`config.mk`:
```
export PLATFORM = asap7
export DESIGN_NAME = mem_arbiter
export DESIGN_NICKNAME = d
export VERILOG_FILES = /design/src/rtl/mem_arbiter.sv
export SDC_FILE = /design/constraint.sdc
export NUM_CORES = 1
export LEC_CHECK = 0
export BUFFER_PORTS_ARGS = -buffer_cell BUFx2_ASAP7_75t_R
export CAP_MARGIN = 20
export CORE_AREA = 1.2 1.2 7.6 7.8
export CORNER = BC
export CTS_BUF_LIST = BUFx4_ASAP7_75t_R
export DETAILED_ROUTE_END_ITERATION = 12
export DIE_AREA = 0 0 8.8 9
export PLACE_DENSITY = 0.78
export RECOVER_POWER = 100
export SLEW_MARGIN = 20
export SYNTH_ARGS = -nofsm -noshare
export SYNTH_HDL_FRONTEND = slang
export SYNTH_SLANG_ARGS = --single-unit
```
`constraint.sdc`:
```
# times in ps, capacitances in fF
create_clock -name clk -period 121 [get_ports clk]
set_input_delay 0 -clock clk [delete_from_list [all_inputs] [get_ports clk]]
set_output_delay 0 -clock clk [all_outputs]
set_load 5 [all_outputs]
```
`src/rtl/mem_arbiter.sv`:
```
// Two-master arbiter for a single-port RAM: last-served tie-break, back-to-back handover between owners.
// Optional burst limit preempts an owner after BURST_MAX transfers; enabled by defining ARB_BURST_LIMIT_EN.
module mem_arbiter #(
    parameter int AW        = 16,
    parameter int DW        = 16,
    parameter int BURST_MAX = 8
) (
    input  logic          clk,
    input  logic          rst,
    input  logic          m0_req,
    input  logic          m1_req,
    input  logic [AW-1:0] m0_addr,
    input  logic [AW-1:0] m1_addr,
    input  logic [DW-1:0] m0_wdata,
    input  logic [DW-1:0] m1_wdata,
    input  logic          m0_we,
    input  logic          m1_we,
    output logic          m0_gnt,
    output logic          m1_gnt,
    output logic          m0_rvalid,
    output logic          m1_rvalid,
    output logic [DW-1:0] rdata,
    output logic [AW-1:0] mem_addr,
    output logic [DW-1:0] mem_wdata,
    output logic          mem_we,
    input  logic [DW-1:0] mem_rdata
);

    // state | meaning
    // IDLE  | no owner, RAM side driven to zero
    // OWN0  | m0 owns the bus, m0_gnt=1
    // OWN1  | m1 owns the bus, m1_gnt=1
    typedef enum logic [1:0] {
        IDLE = 2'd0,
        OWN0 = 2'd1,
        OWN1 = 2'd2
    } state_t;

    if (BURST_MAX < 2 || BURST_MAX > 255) begin : g_burst_max_check
        $error("mem_arbiter: BURST_MAX must be in 2..255");
    end

    state_t state;
    state_t state_next;
    logic   last_m1;
    logic   xfer0;
    logic   xfer1;
    logic   owner_we;
    logic   entering;
    logic   burst_done;
    logic   rd_pend;
    logic   rd_tag;

    assign m0_gnt = (state == OWN0);
    assign m1_gnt = (state == OWN1);
    assign xfer0  = m0_gnt && m0_req;
    assign xfer1  = m1_gnt && m1_req;
    assign rdata  = mem_rdata;

    always_comb begin
        mem_addr  = '0;
        mem_wdata = '0;
        owner_we  = 1'b0;
        case (state)
            OWN0: begin
                mem_addr  = m0_addr;
                mem_wdata = m0_wdata;
                owner_we  = m0_we;
            end
            OWN1: begin
                mem_addr  = m1_addr;
                mem_wdata = m1_wdata;
                owner_we  = m1_we;
            end
            default: begin
                mem_addr  = '0;
                mem_wdata = '0;
                owner_we  = 1'b0;
            end
        endcase
    end

    assign mem_we = (xfer0 || xfer1) && owner_we;

`ifdef ARB_BURST_LIMIT_EN
    localparam logic [7:0] BURST_LAST = 8'(BURST_MAX - 1);

    logic [7:0] xfer_cnt;

    // burst_done flags that the transfer in progress is at least the BURST_MAX-th
    assign burst_done = (xfer_cnt >= BURST_LAST);

    always_ff @(posedge clk or posedge rst) begin
        if (rst) begin
            xfer_cnt <= 8'd0;
        end else if (entering) begin
            xfer_cnt <= 8'd0;
        end else if ((xfer0 || xfer1) && (xfer_cnt != 8'hFF)) begin
            xfer_cnt <= xfer_cnt + 8'd1;
        end
    end
`else
    assign burst_done = 1'b0;
`endif

    always_comb begin
        state_next = state;
        case (state)
            IDLE: begin
                if (m0_req && m1_req) begin
                    state_next = last_m1 ? OWN0 : OWN1;
                end else if (m0_req) begin
                    state_next = OWN0;
                end else if (m1_req) begin
                    state_next = OWN1;
                end
            end
            OWN0: begin
                if (!m0_req) begin
                    state_next = m1_req ? OWN1 : IDLE;
                end else if (burst_done && m1_req) begin
                    state_next = OWN1;
                end
            end
            OWN1: begin
                if (!m1_req) begin
                    state_next = m0_req ? OWN0 : IDLE;
                end else if (burst_done && m0_req) begin
                    state_next = OWN0;
                end
            end
            default: state_next = IDLE;
        endcase
    end

    assign entering = (state_next != state) && (state_next != IDLE);

    always_ff @(posedge clk or posedge rst) begin
        if (rst) begin
            state <= IDLE;
        end else begin
            state <= state_next;
        end
    end

    // last_m1 resets high so m0 wins the first tie
    always_ff @(posedge clk or posedge rst) begin
        if (rst) begin
            last_m1 <= 1'b1;
        end else if (entering) begin
            last_m1 <= (state_next == OWN1);
        end
    end

    // The tag records who issued the read, so rvalid follows a handover correctly
    always_ff @(posedge clk or posedge rst) begin
        if (rst) begin
            rd_pend <= 1'b0;
            rd_tag  <= 1'b0;
        end else begin
            rd_pend <= (xfer0 || xfer1) && !owner_we;
            rd_tag  <= m1_gnt;
        end
    end

    assign m0_rvalid = rd_pend && !rd_tag;
    assign m1_rvalid = rd_pend && rd_tag;

endmodule

```
==> qor.yml, run 1 <==
detailed_routing:
  drt_drc_violations_left: 0
  drtAntennaViolNets: 0
  routedLengthm2_um: 173
  wl_per_cell_um: 2.09
  wl_m3_um: 216
  detailedRoute.firstPassIterationCount: 3
  routed_wl_um: 519
  detailroute.via_count: 1456
  post_drt_via_cell_ratio: 5.87
  drt_iter0_markers: 4
  total_m4_wirelength_after_detailed_routing_um: 81
setup_path:
  maximum_fanout_along_the_worst_path: 4
  worstSetupStartpointType: "register"
  path_cells: "INVx2, BUFx3, AND2x4, AO32x1, BUFx3"
  path_class: "register to output port"
  crit_path_start: "state[1]"
  cell_family_with_most_cp_delay: "flip-flops"
  cp-end-kind: "output port"
  critical_path.most_common_cell: "BUFx3"
  worstRegToRegCells: 5
  worst-endpoint-required_ps: 121
  reg_to_reg_start: "state[1]"
  worst-path-stages: 5
  data_arrival_at_the_endpoint_of_the_critical_path_ps: 165
  stage_delay_of_the_slowest_cell_on_the_critical_path_ps: 50
  crit_path_buf_inv_count: 3
  worst_path_cell_with_the_longest_stage_delay: "DFFASRHQNx1"
finish:
  num-nets-final: 289
  drive_above_1_share_pct: 88.1
  share_of_the_core_filled_with_cells_in_the_final_layout_pct: 60.1
  area_delta_synth_final_pct: 113
  final_design_area_no_fill_um2: 23.6
  filler_cell_count: 196
  antenna_cells: 0
pwr:
  cell_internal_pwr_uw: 460
  clkPwrFrac_pct: 13.6
  leakagePower_nw: 15.6
  cellPowerDensity_nw_per_um2: 32100
  power.net_switching_uw: 298
  pwr-share-comb_pct: 77.0
  post-layout-total-power_uw: 758
  ir_drop_mv: 8.56
  seqPwrFrac_pct: 9.4
  netSwitchingFraction_pct: 39.3
placement:
  port_buffers: 106
  detailed_place_hpwl_um: 376
  finalWeightedCongestion: 0.618
  post_dp_cell_area_um2: 18.5
cts:
  cts_root_buf: "BUFx4"
  cts.sink_count: 5
  clk_transition_reported_paths_ps: 8
  cts_buffers: 3
  cts_max_path_buffers: 2
  ctsHtreeMaxLevel: 1
  clk-insertion-delay-late_ps: 33
  tritoncts: "done"
synthesis:
  number_of_library_cell_types_mapped_by_synthesis: 20
  mappedNetlistArea_um2: 11.1
  synth.top_cells.by_count: "AO22x2, BUFx2, AND2x2, DFFASRHQNx1, INVx1"
  synth_area_per_cell_um2: 0.128
  asyncSetResetFlopFracSynth_pct: 100
  yosys.cell_count.top_type: "AO22x2"
  yosys.area_share.xor_xnor_pct: 0
  yosysTopAreaCellShare_pct: 38.1
  ys.warnings.count: 1
  synth-adder-area-share_pct: 0
  main_combinational_cell_family_by_area_after_synthesis: "compound AO/OA/AOI/OAI gates"
  share_of_the_synthesized_area_in_compound_gates_ao_oa_aoi_oai_pct: 49.0
  synth_ff_type: "DFFASRHQNx1"
  synth.yosys.seq_area_share_pct: 17.1
  yosys.area_share.simple_pct: 10.5
  synthCells: 87
  ys_top_cells_by_area: "AO22x2, DFFASRHQNx1, BUFx2, BUFx6f, AND2x2"
  ys_seq_elements: 5
  biggest_area_consumer_among_synthesized_cells: "AO22x2"
timing:
  finalClockSkew_ps: 0.733
  final_max_slew_viol_count: 0
  slew_headroom_pct: 88.5
  fmax_ghz: 6.07
  rsz0062_at_grt: "yes"
  timing_hold_violations_final: 0
  post_route_minimum_period_ps: 165
  max_slew.worst_pin.slew_ps: 36.7
  min_period_over_period_pct: 136
  setup_violations: 38
  worst_slack_ps: -43.7
min_path:
  min_from: "mem_rdata[1]"
  timing.hold.worst.class: "input port to output port"
  hold_depth: 0
global_routing:
  globalRouteTotalUtil_pct: 7.49
  grt-ovfl-total: 0
  largest_net_degree_at_the_start_of_global_routing: 18
  grt_first_pass_wirelength_um: 738
  first_global_vias: 1403
floorplan:
  die_y_um: 9
  std_cell_rows: 23
  ioPinCount: 139
  die_area_um2: 79.2
  floorplan.initialDensity_pct: 28.3
  fp.dieW_um: 8.80
  core-area_um2: 39.2
outcome:
  violated_checks: "setup timing"
  run_status: "complete, but fails checks"
run:
  max-cap-violations: 0
## final timing paths
path / end / slack, ps
min reg2reg: last_m1 / 58
max: mem_we / -44
max in group asynchronous: last_m1 / 100
min: rdata[1] / 0.1
min in group asynchronous: state[0] / 2
max reg2reg: last_m1 / -16
## through the flow
| stage | setup TNS (ps) | hold WS [ps] | setup WS (ps) | instances |
|---|---|---|---|---|
| 2_1_floorplan | -118 | -2.95 | -4.46 | 91 |
| 3_3_place_gp | -404 | 0.103 | -12.5 | 224 |
| 3_5_place_dp | -462 | 0.103 | -14.0 | 224 |
| 4_1_cts | -1369 | 0.103 | -44.0 | 247 |
| 5_1_grt | -1566 | 0.119 | -48.4 | 248 |
| 6_report | -1386 | 0.102 | -43.7 | 248 |
## cell families (layout without fill, tap and decap cells)
kind of cell | Yosys count | after routing
other cells | 1 | 5
flops | 5 | 5
simple gates | 12 | 17
compound gates | 39 | 39
buf+inv | 30 | 136
## flip-flops by register name, summed over array words and instances, names as in the netlist
name,count
rd_tag,1
state,2
last_m1,1
rd_pend,1
## power by group through the flow
stage | sequential (mW) | clock, mW | combinational [mW]
floorplan | 0.0712 | 0 | 0.335
global placement | 0.0731 | 0 | 0.410
detailed placement | 0.0732 | 0 | 0.411
CTS | 0.0699 | 0.104 | 0.565
global route | 0.0717 | 0.109 | 0.601
finish | 0.0709 | 0.103 | 0.584
## repair_timing
item | in CTS | in global routing
endpoints found under the hold margin | 9 | 0
gates cloned | 5 | 0
pin swaps | 23 | 1
endpoints found under the setup margin | 40 | 41
gates resized for setup | 102 | 11
hold buffers | 10 | 0
setup buffers | 4 | 1
## metal layers
metal / track usage (%) / share of wire (%) / vias to the layer above
M7: 0 / 0 / -
M6: 0.161 / 0 / 0
M5: 4.11 / 9.1 / 4
M4: 4.19 / 16 / 72
M3: 14.0 / 42 / 146
M2: 14.5 / 33 / 697
M1: - / - / 537
## cell type report
cell class | count | area (um^2) | area share (%)
timing repair buffer | 125 | 11.8 | 50.1
multi-input combinational | 56 | 7.55 | 32.0
sequential | 5 | 1.90 | 8.03
tap | 46 | 1.34 | 5.69
clock buffer | 4 | 0.408 | 1.73
inverter | 7 | 0.365 | 1.55
tie | 5 | 0.219 | 0.927
## placed cells by master, fill, tap and decap left out, types with 2 or more instances in the layout
| cell | n |
|---|---|
| AND2x4 | 6 |
| AND2x6 | 2 |
| AO22x2 | 32 |
| NOR2x1 | 3 |
| BUFx2 | 80 |
| AND2x2 | 4 |
| AO32x1 | 2 |
| TIEHIx1 | 5 |
| DFFASRHQNx1 | 5 |
| BUFx4 | 4 |
| BUFx3 | 10 |
| BUFx6f | 35 |
| OA21x2 | 2 |
| INVx1 | 5 |
Power figures use the tool's default switching activity.
==> inputs of run 2 (changes only) <==
Settings changed: ABC_AREA set to 1, CORE_AREA 1.2 1.2 7.6 7.8 to 1.2 1.2 7.4 7.6, DIE_AREA 0 0 8.8 9 to 0 0 8.6 8.8, PLACE_DENSITY 0.78 to 0.79.
Clock period 121 ps to 190 ps, I/O delays scaled along.
==> qor.yml, run 2 <==
detailed_routing:
  post_drt_via_cell_ratio: 5.79
  drt_iter0_markers: 39
  detailedRoute.firstPassIterationCount: 2
  routed_wl_um: 502
  wl_per_cell_um: 2.08
  drt_drc_violations_left: 0
  drtAntennaViolNets: 0
  detailroute.via_count: 1396
global_routing:
  use_m4_pct: 6.93
  grt_first_pass_wirelength_um: 734
  grt_util_m2_pct: 15.3
  largest_net_degree_at_the_start_of_global_routing: 15
  first_global_vias: 1343
  grt-ovfl-total: 0
  grtUsagem3_pct: 10.9
  busiest_layer: "M2"
  globalRouteTotalUtil_pct: 7.79
setup_path:
  worstRegToRegCells: 5
  stage_delay_of_the_slowest_cell_on_the_critical_path_ps: 47
  worst_path_cell_with_the_longest_stage_delay: "DFFASRHQNx1"
  path_class: "register to output port"
  r2r_setup_slack_ps: 35
  cp-end-kind: "output port"
  maximum_fanout_along_the_worst_path: 14
  crit_path_start: "state[1]"
  worstReg2RegEnd: "last_m1"
  worstSetupStartpointType: "register"
  crit_path_buf_inv_count: 3
  cell_family_with_most_cp_delay: "buffers and inverters"
  reg_to_reg_start: "state[1]"
  path_cells: "BUFx3, NOR2x2, BUFx4f, AO22x2, BUFx2"
  data_arrival_at_the_endpoint_of_the_critical_path_ps: 184
  worst-endpoint-required_ps: 190
  worst-path-stages: 5
  crit_path_end: "mem_addr[12]"
placement:
  port_buffers: 106
  place_worst_setup_slack_ps: 25.4
  detailed_place_hpwl_um: 417
  finalWeightedCongestion: 0.593
finish:
  num-nets-final: 282
  largest_register_ffs: 2
  antenna_cells: 0
  drive_above_1_share_pct: 74.4
  max_flop_register: "state"
  layout_common_cells: "BUFx2, AO22x1, AO22x2, NAND2x1, NOR2x1"
  area_delta_synth_final_pct: 79.9
  layout_commonest_cell: "BUFx2"
run:
  max-cap-violations: 0
timing:
  slew_headroom_pct: 81.3
  timing_hold_violations_final: 0
  worst_slack_ps: 5.87
  finalClockSkew_ps: 0.874
  fmax_ghz: 5.43
  setup_violations: 0
  post_route_minimum_period_ps: 184
  rsz0062_at_grt: "no"
  setup-tns-final_ps: 0
  holdWs_ps: 0.102
  final_max_slew_viol_count: 0
  max_slew.worst_pin.slew_ps: 59.9
  min_period_over_period_pct: 96.9
floorplan:
  core-area_um2: 38.2
  die_area_um2: 75.7
  die_y_um: 8.80
  fp.dieW_um: 8.60
  std_cell_rows: 23
  floorplan.initialDensity_pct: 29.1
  ioPinCount: 139
synthesis:
  synth.top_cells.by_count: "AO22x1, BUFx2, AO22x2"
  synthCells: 90
  biggest_area_consumer_among_synthesized_cells: "AO22x1"
  mappedNetlistArea_um2: 11.1
  synth_ff_type: "DFFASRHQNx1"
  ys_top_cells_by_area: "AO22x1, AO22x2, DFFASRHQNx1, BUFx2, NAND2x1"
  asyncSetResetFlopFracSynth_pct: 100
  ys_seq_elements: 5
  synth.yosys.seq_area_share_pct: 17.1
  number_of_library_cell_types_mapped_by_synthesis: 19
  yosysTopAreaCellShare_pct: 21.3
  yosys.cell_count.top_type: "AO22x1"
  ys.warnings.count: 1
  synth_area_per_cell_um2: 0.123
cts:
  tritoncts: "done"
  cts.sink_count: 5
  cts_max_path_buffers: 2
  cts_buffers: 3
  clk_transition_reported_paths_ps: 9
  clk-insertion-delay-late_ps: 34
  ctsHtreeMaxLevel: 1
  cts_root_buf: "BUFx4"
pwr:
  leakagePower_nw: 10.4
  cellPowerDensity_nw_per_um2: 44900
  ir_drop_mv: 10.4
min_path:
  timing.hold.worst.class: "input port to output port"
outcome:
  run_status: "finished, final reports clean"
[run 2: area by class of cell]
cell class / count / area (um^2)
clock buffer: 4 / 0.408
fill: 234 / 18.2
inverter: 5 / 0.277
multi-input combinational: 58 / 7.10
sequential: 5 / 1.90
tap: 46 / 1.34
tie: 5 / 0.219
timing repair buffer: 118 / 8.75
[run 2: cells by family (layout without fill, tap and decap cells)]
| logic type | after synthesis | count (layout) | synth area share (%) |
|---|---|---|---|
| compound gates | 39 | 39 | 47.4 |
| buf+inv | 28 | 127 | 20.2 |
| simple gates | 17 | 19 | 15.0 |
| flops | 5 | 5 | 17.1 |
| other cells | 1 | 5 | 0.394 |
[run 2: power breakdown]
part	switching (mW)	leakage (nW)	total [mW]	internal [mW]
Clock	0.0166	0.304	0.0663	0.0497
Combinational	0.440	9.54	0.746	0.306
Sequential	0.0176	0.564	0.0847	0.0671
Total	0.474	10.4	0.897	0.423
[run 2: timing repair]
item	CTS	global route
endpoints found under the setup margin	10	6
hold buffers	8	0
endpoints found under the hold margin	9	0
pin swaps	1	0
setup buffers	2	0
resized for setup	0	1
gates cloned	2	0
[run 2: stage by stage]
step / instances / total power, mW / util, % / instance area [um^2]
after floorplan: 94 / 0.646 / - / 11.3
after global placement: 225 / 0.792 / 48.6 / 18.6
after detailed placement: 225 / 0.794 / 48.6 / 18.6
after CTS: 241 / 0.900 / 52.2 / 20.0
after global routing: 241 / 0.930 / 52.3 / 20.0
final: 241 / 0.897 / 52.3 / 20.0
[run 2: worst min path at each step]
stage                        startpoint         to  depth (start not counted)
after floorplan                     rst    last_m1                          1
after global placement    mem_rdata[10]  rdata[10]                          0
after CTS                 mem_rdata[10]  rdata[10]                          0
after global routing       mem_rdata[4]   rdata[4]                          0
final                     mem_rdata[12]  rdata[12]                          0
after detailed placement  mem_rdata[10]  rdata[10]                          0
[run 2: layer usage]
layer / up-vias / wire length [um]
M1: 520 / -
M2: 638 / 174
M3: 150 / 161
M4: 86 / 90
M5: 2 / 76
M6: 0 / 0
M7: - / 0
==> inputs of run 3 (changes only) <==
Settings changed: BUFFER_PORTS_ARGS -buffer_cell BUFx2_ASAP7_75t_R to -buffer_cell BUFx4_ASAP7_75t_R, CORE_AREA 1.2 1.2 7.4 7.6 to 1.2 1.2 7.1 7.3, DIE_AREA 0 0 8.6 8.8 to 0 0 8.3 8.5, PLACE_DENSITY 0.79 to 0.86, RECOVER_POWER 100 to unset.
==> qor.yml, run 3 (synthesis gave the netlist of run 2 again) <==
placement:
  detailed_place_hpwl_um: 431
  port_buffers: 106
  finalWeightedCongestion: 0.558
  post_dp_cell_area_um2: 21.5
detailed_routing:
  wl_per_cell_um: 2.08
  drtAntennaViolNets: 0
  drt_drc_violations_left: 0
  detailedRoute.firstPassIterationCount: 2
  post_drt_via_cell_ratio: 5.72
  detailroute.via_count: 1424
  drt_iter0_markers: 5
  routed_wl_um: 517
setup_path:
  crit_path_start: "state[1]"
  path_class: "register to output port"
  worst-endpoint-required_ps: 190
  data_arrival_at_the_endpoint_of_the_critical_path_ps: 186
  cp-end-kind: "output port"
  reg_to_reg_start: "state[1]"
  worstSetupStartpointType: "register"
  maximum_fanout_along_the_worst_path: 4
global_routing:
  grt_first_pass_wirelength_um: 726
  grt-ovfl-total: 0
  largest_net_degree_at_the_start_of_global_routing: 18
  globalRouteTotalUtil_pct: 8.36
  first_global_vias: 1409
cts:
  cts_max_path_buffers: 2
  tritoncts: "done"
  clk-insertion-delay-late_ps: 33
  cts_buffers: 3
  ctsHtreeMaxLevel: 1
  cts.sink_count: 5
  cts_root_buf: "BUFx4"
  clk_transition_reported_paths_ps: 8
finish:
  antenna_cells: 0
  max_flop_register: "state"
  share_of_the_core_filled_with_cells_in_the_final_layout_pct: 69.4
  num-nets-final: 292
  area_delta_synth_final_pct: 117
  layout_common_cells: "BUFx4, AO22x1, AO22x2, BUFx3, BUFx2"
  layout_commonest_cell: "BUFx4"
  largest_register_ffs: 2
  drive_above_1_share_pct: 77.1
  final_design_area_no_fill_um2: 24.1
min_path:
  timing.hold.worst.class: "input port to output port"
  min_from: "mem_rdata[4]"
pwr:
  leakagePower_nw: 14.5
  cell_internal_pwr_uw: 573
  ir_drop_mv: 28.1
  clkPwrFrac_pct: 6.2
  seqPwrFrac_pct: 8.6
  pwr-share-comb_pct: 85.2
  netSwitchingFraction_pct: 46.5
  power.net_switching_uw: 499
  cellPowerDensity_nw_per_um2: 44500
timing:
  max_slew.worst_pin.slew_ps: 45.0
  setup_violations: 0
  slew_headroom_pct: 86.0
  final_max_slew_viol_count: 0
  fmax_ghz: 5.38
  post_route_minimum_period_ps: 186
  timing_hold_violations_final: 0
  finalClockSkew_ps: 0.710
  min_period_over_period_pct: 97.9
run:
  max-cap-violations: 0
floorplan:
  floorplan.initialDensity_pct: 32.1
  die_y_um: 8.50
  ioPinCount: 139
  core-area_um2: 34.6
  fp.dieW_um: 8.30
  std_cell_rows: 22
  die_area_um2: 70.6
outcome:
  run_status: "finished, final reports clean"
-- run 3: worst paths after layout --
path / depth (start not counted) / end / slack [ps]
min in group asynchronous: 5 / state[1] / 8
hold reg to reg: 1 / last_m1 / 43
max in group asynchronous: 6 / state[0] / 151
setup reg to reg: 6 / state[0] / 27
setup / recovery: 6 / mem_we / 4
hold / removal: 0 / rdata[4] / 0.1
-- run 3: power groups by stage --
stage | clock, mW | combinational [mW] | sequential (mW)
after CTS | 0.0665 | 0.873 | 0.0917
after detailed placement | 0 | 0.803 | 0.0948
final | 0.0664 | 0.913 | 0.0924
after global placement | 0 | 0.798 | 0.0939
after global routing | 0.0695 | 0.943 | 0.0938
after floorplan | 0 | 0.554 | 0.0921
-- run 3: critical path, stage by stage, from the launching register on --
cell	delay (ps)
DFFASRHQNx1	57
INVx3	17
NOR2x2	15
BUFx3	17
NAND2x2	11
AOI21x1	8
BUFx4	23
-- run 3: per-stage QoR --
| step | std cells | total power, mW | TNS (ps) | hold slack, ps | worst slack (ps) |
|---|---|---|---|---|---|
| 2_1_floorplan | 94 | 0.646 | 0 | -2.95 | 50.1 |
| 3_3_place_gp | 222 | 0.892 | 0 | 0.103 | 22.7 |
| 3_5_place_dp | 222 | 0.898 | 0 | 0.103 | 18.6 |
| 4_1_cts | 243 | 1.03 | 0 | 0.103 | 0.697 |
| 5_1_grt | 249 | 1.11 | -7.30 | 0.115 | -1.25 |
| 6_report | 249 | 1.07 | 0 | 0.102 | 4.08 |
-- run 3: what timing repair did --
| item | CTS | global route |
|---|---|---|
| pin swaps | 2 | 1 |
| hold buffers | 9 | 0 |
| setup buffers | 6 | 6 |
| resized for setup | 2 | 2 |
| endpoints found under the setup margin | 33 | 31 |
| cloned | 2 | 0 |
| hold endpoints to repair | 9 | 0 |
-- run 3: area by class of cell --
type	count	area, um^2
Inverter	5	0.277
Sequential cell	5	1.90
Multi-Input combinational cell	58	7.28
Timing Repair Buffer	128	12.7
Tie cell	5	0.219
Clock buffer	4	0.408
Tap cell	44	1.28
Fill cell	180	10.6
-- run 3: routing by layer --
| metal | wire, um | vias up | track usage [%] |
|---|---|---|---|
| M5 | 70 | 0 | 5.48 |
| M2 | 172 | 675 | 17.0 |
| M6 | 0 | 0 | 0 |
| M3 | 177 | 140 | 13.4 |
| M1 | - | 540 | - |
| M4 | 97 | 69 | 5.91 |
| M7 | 0 | - | 0 |
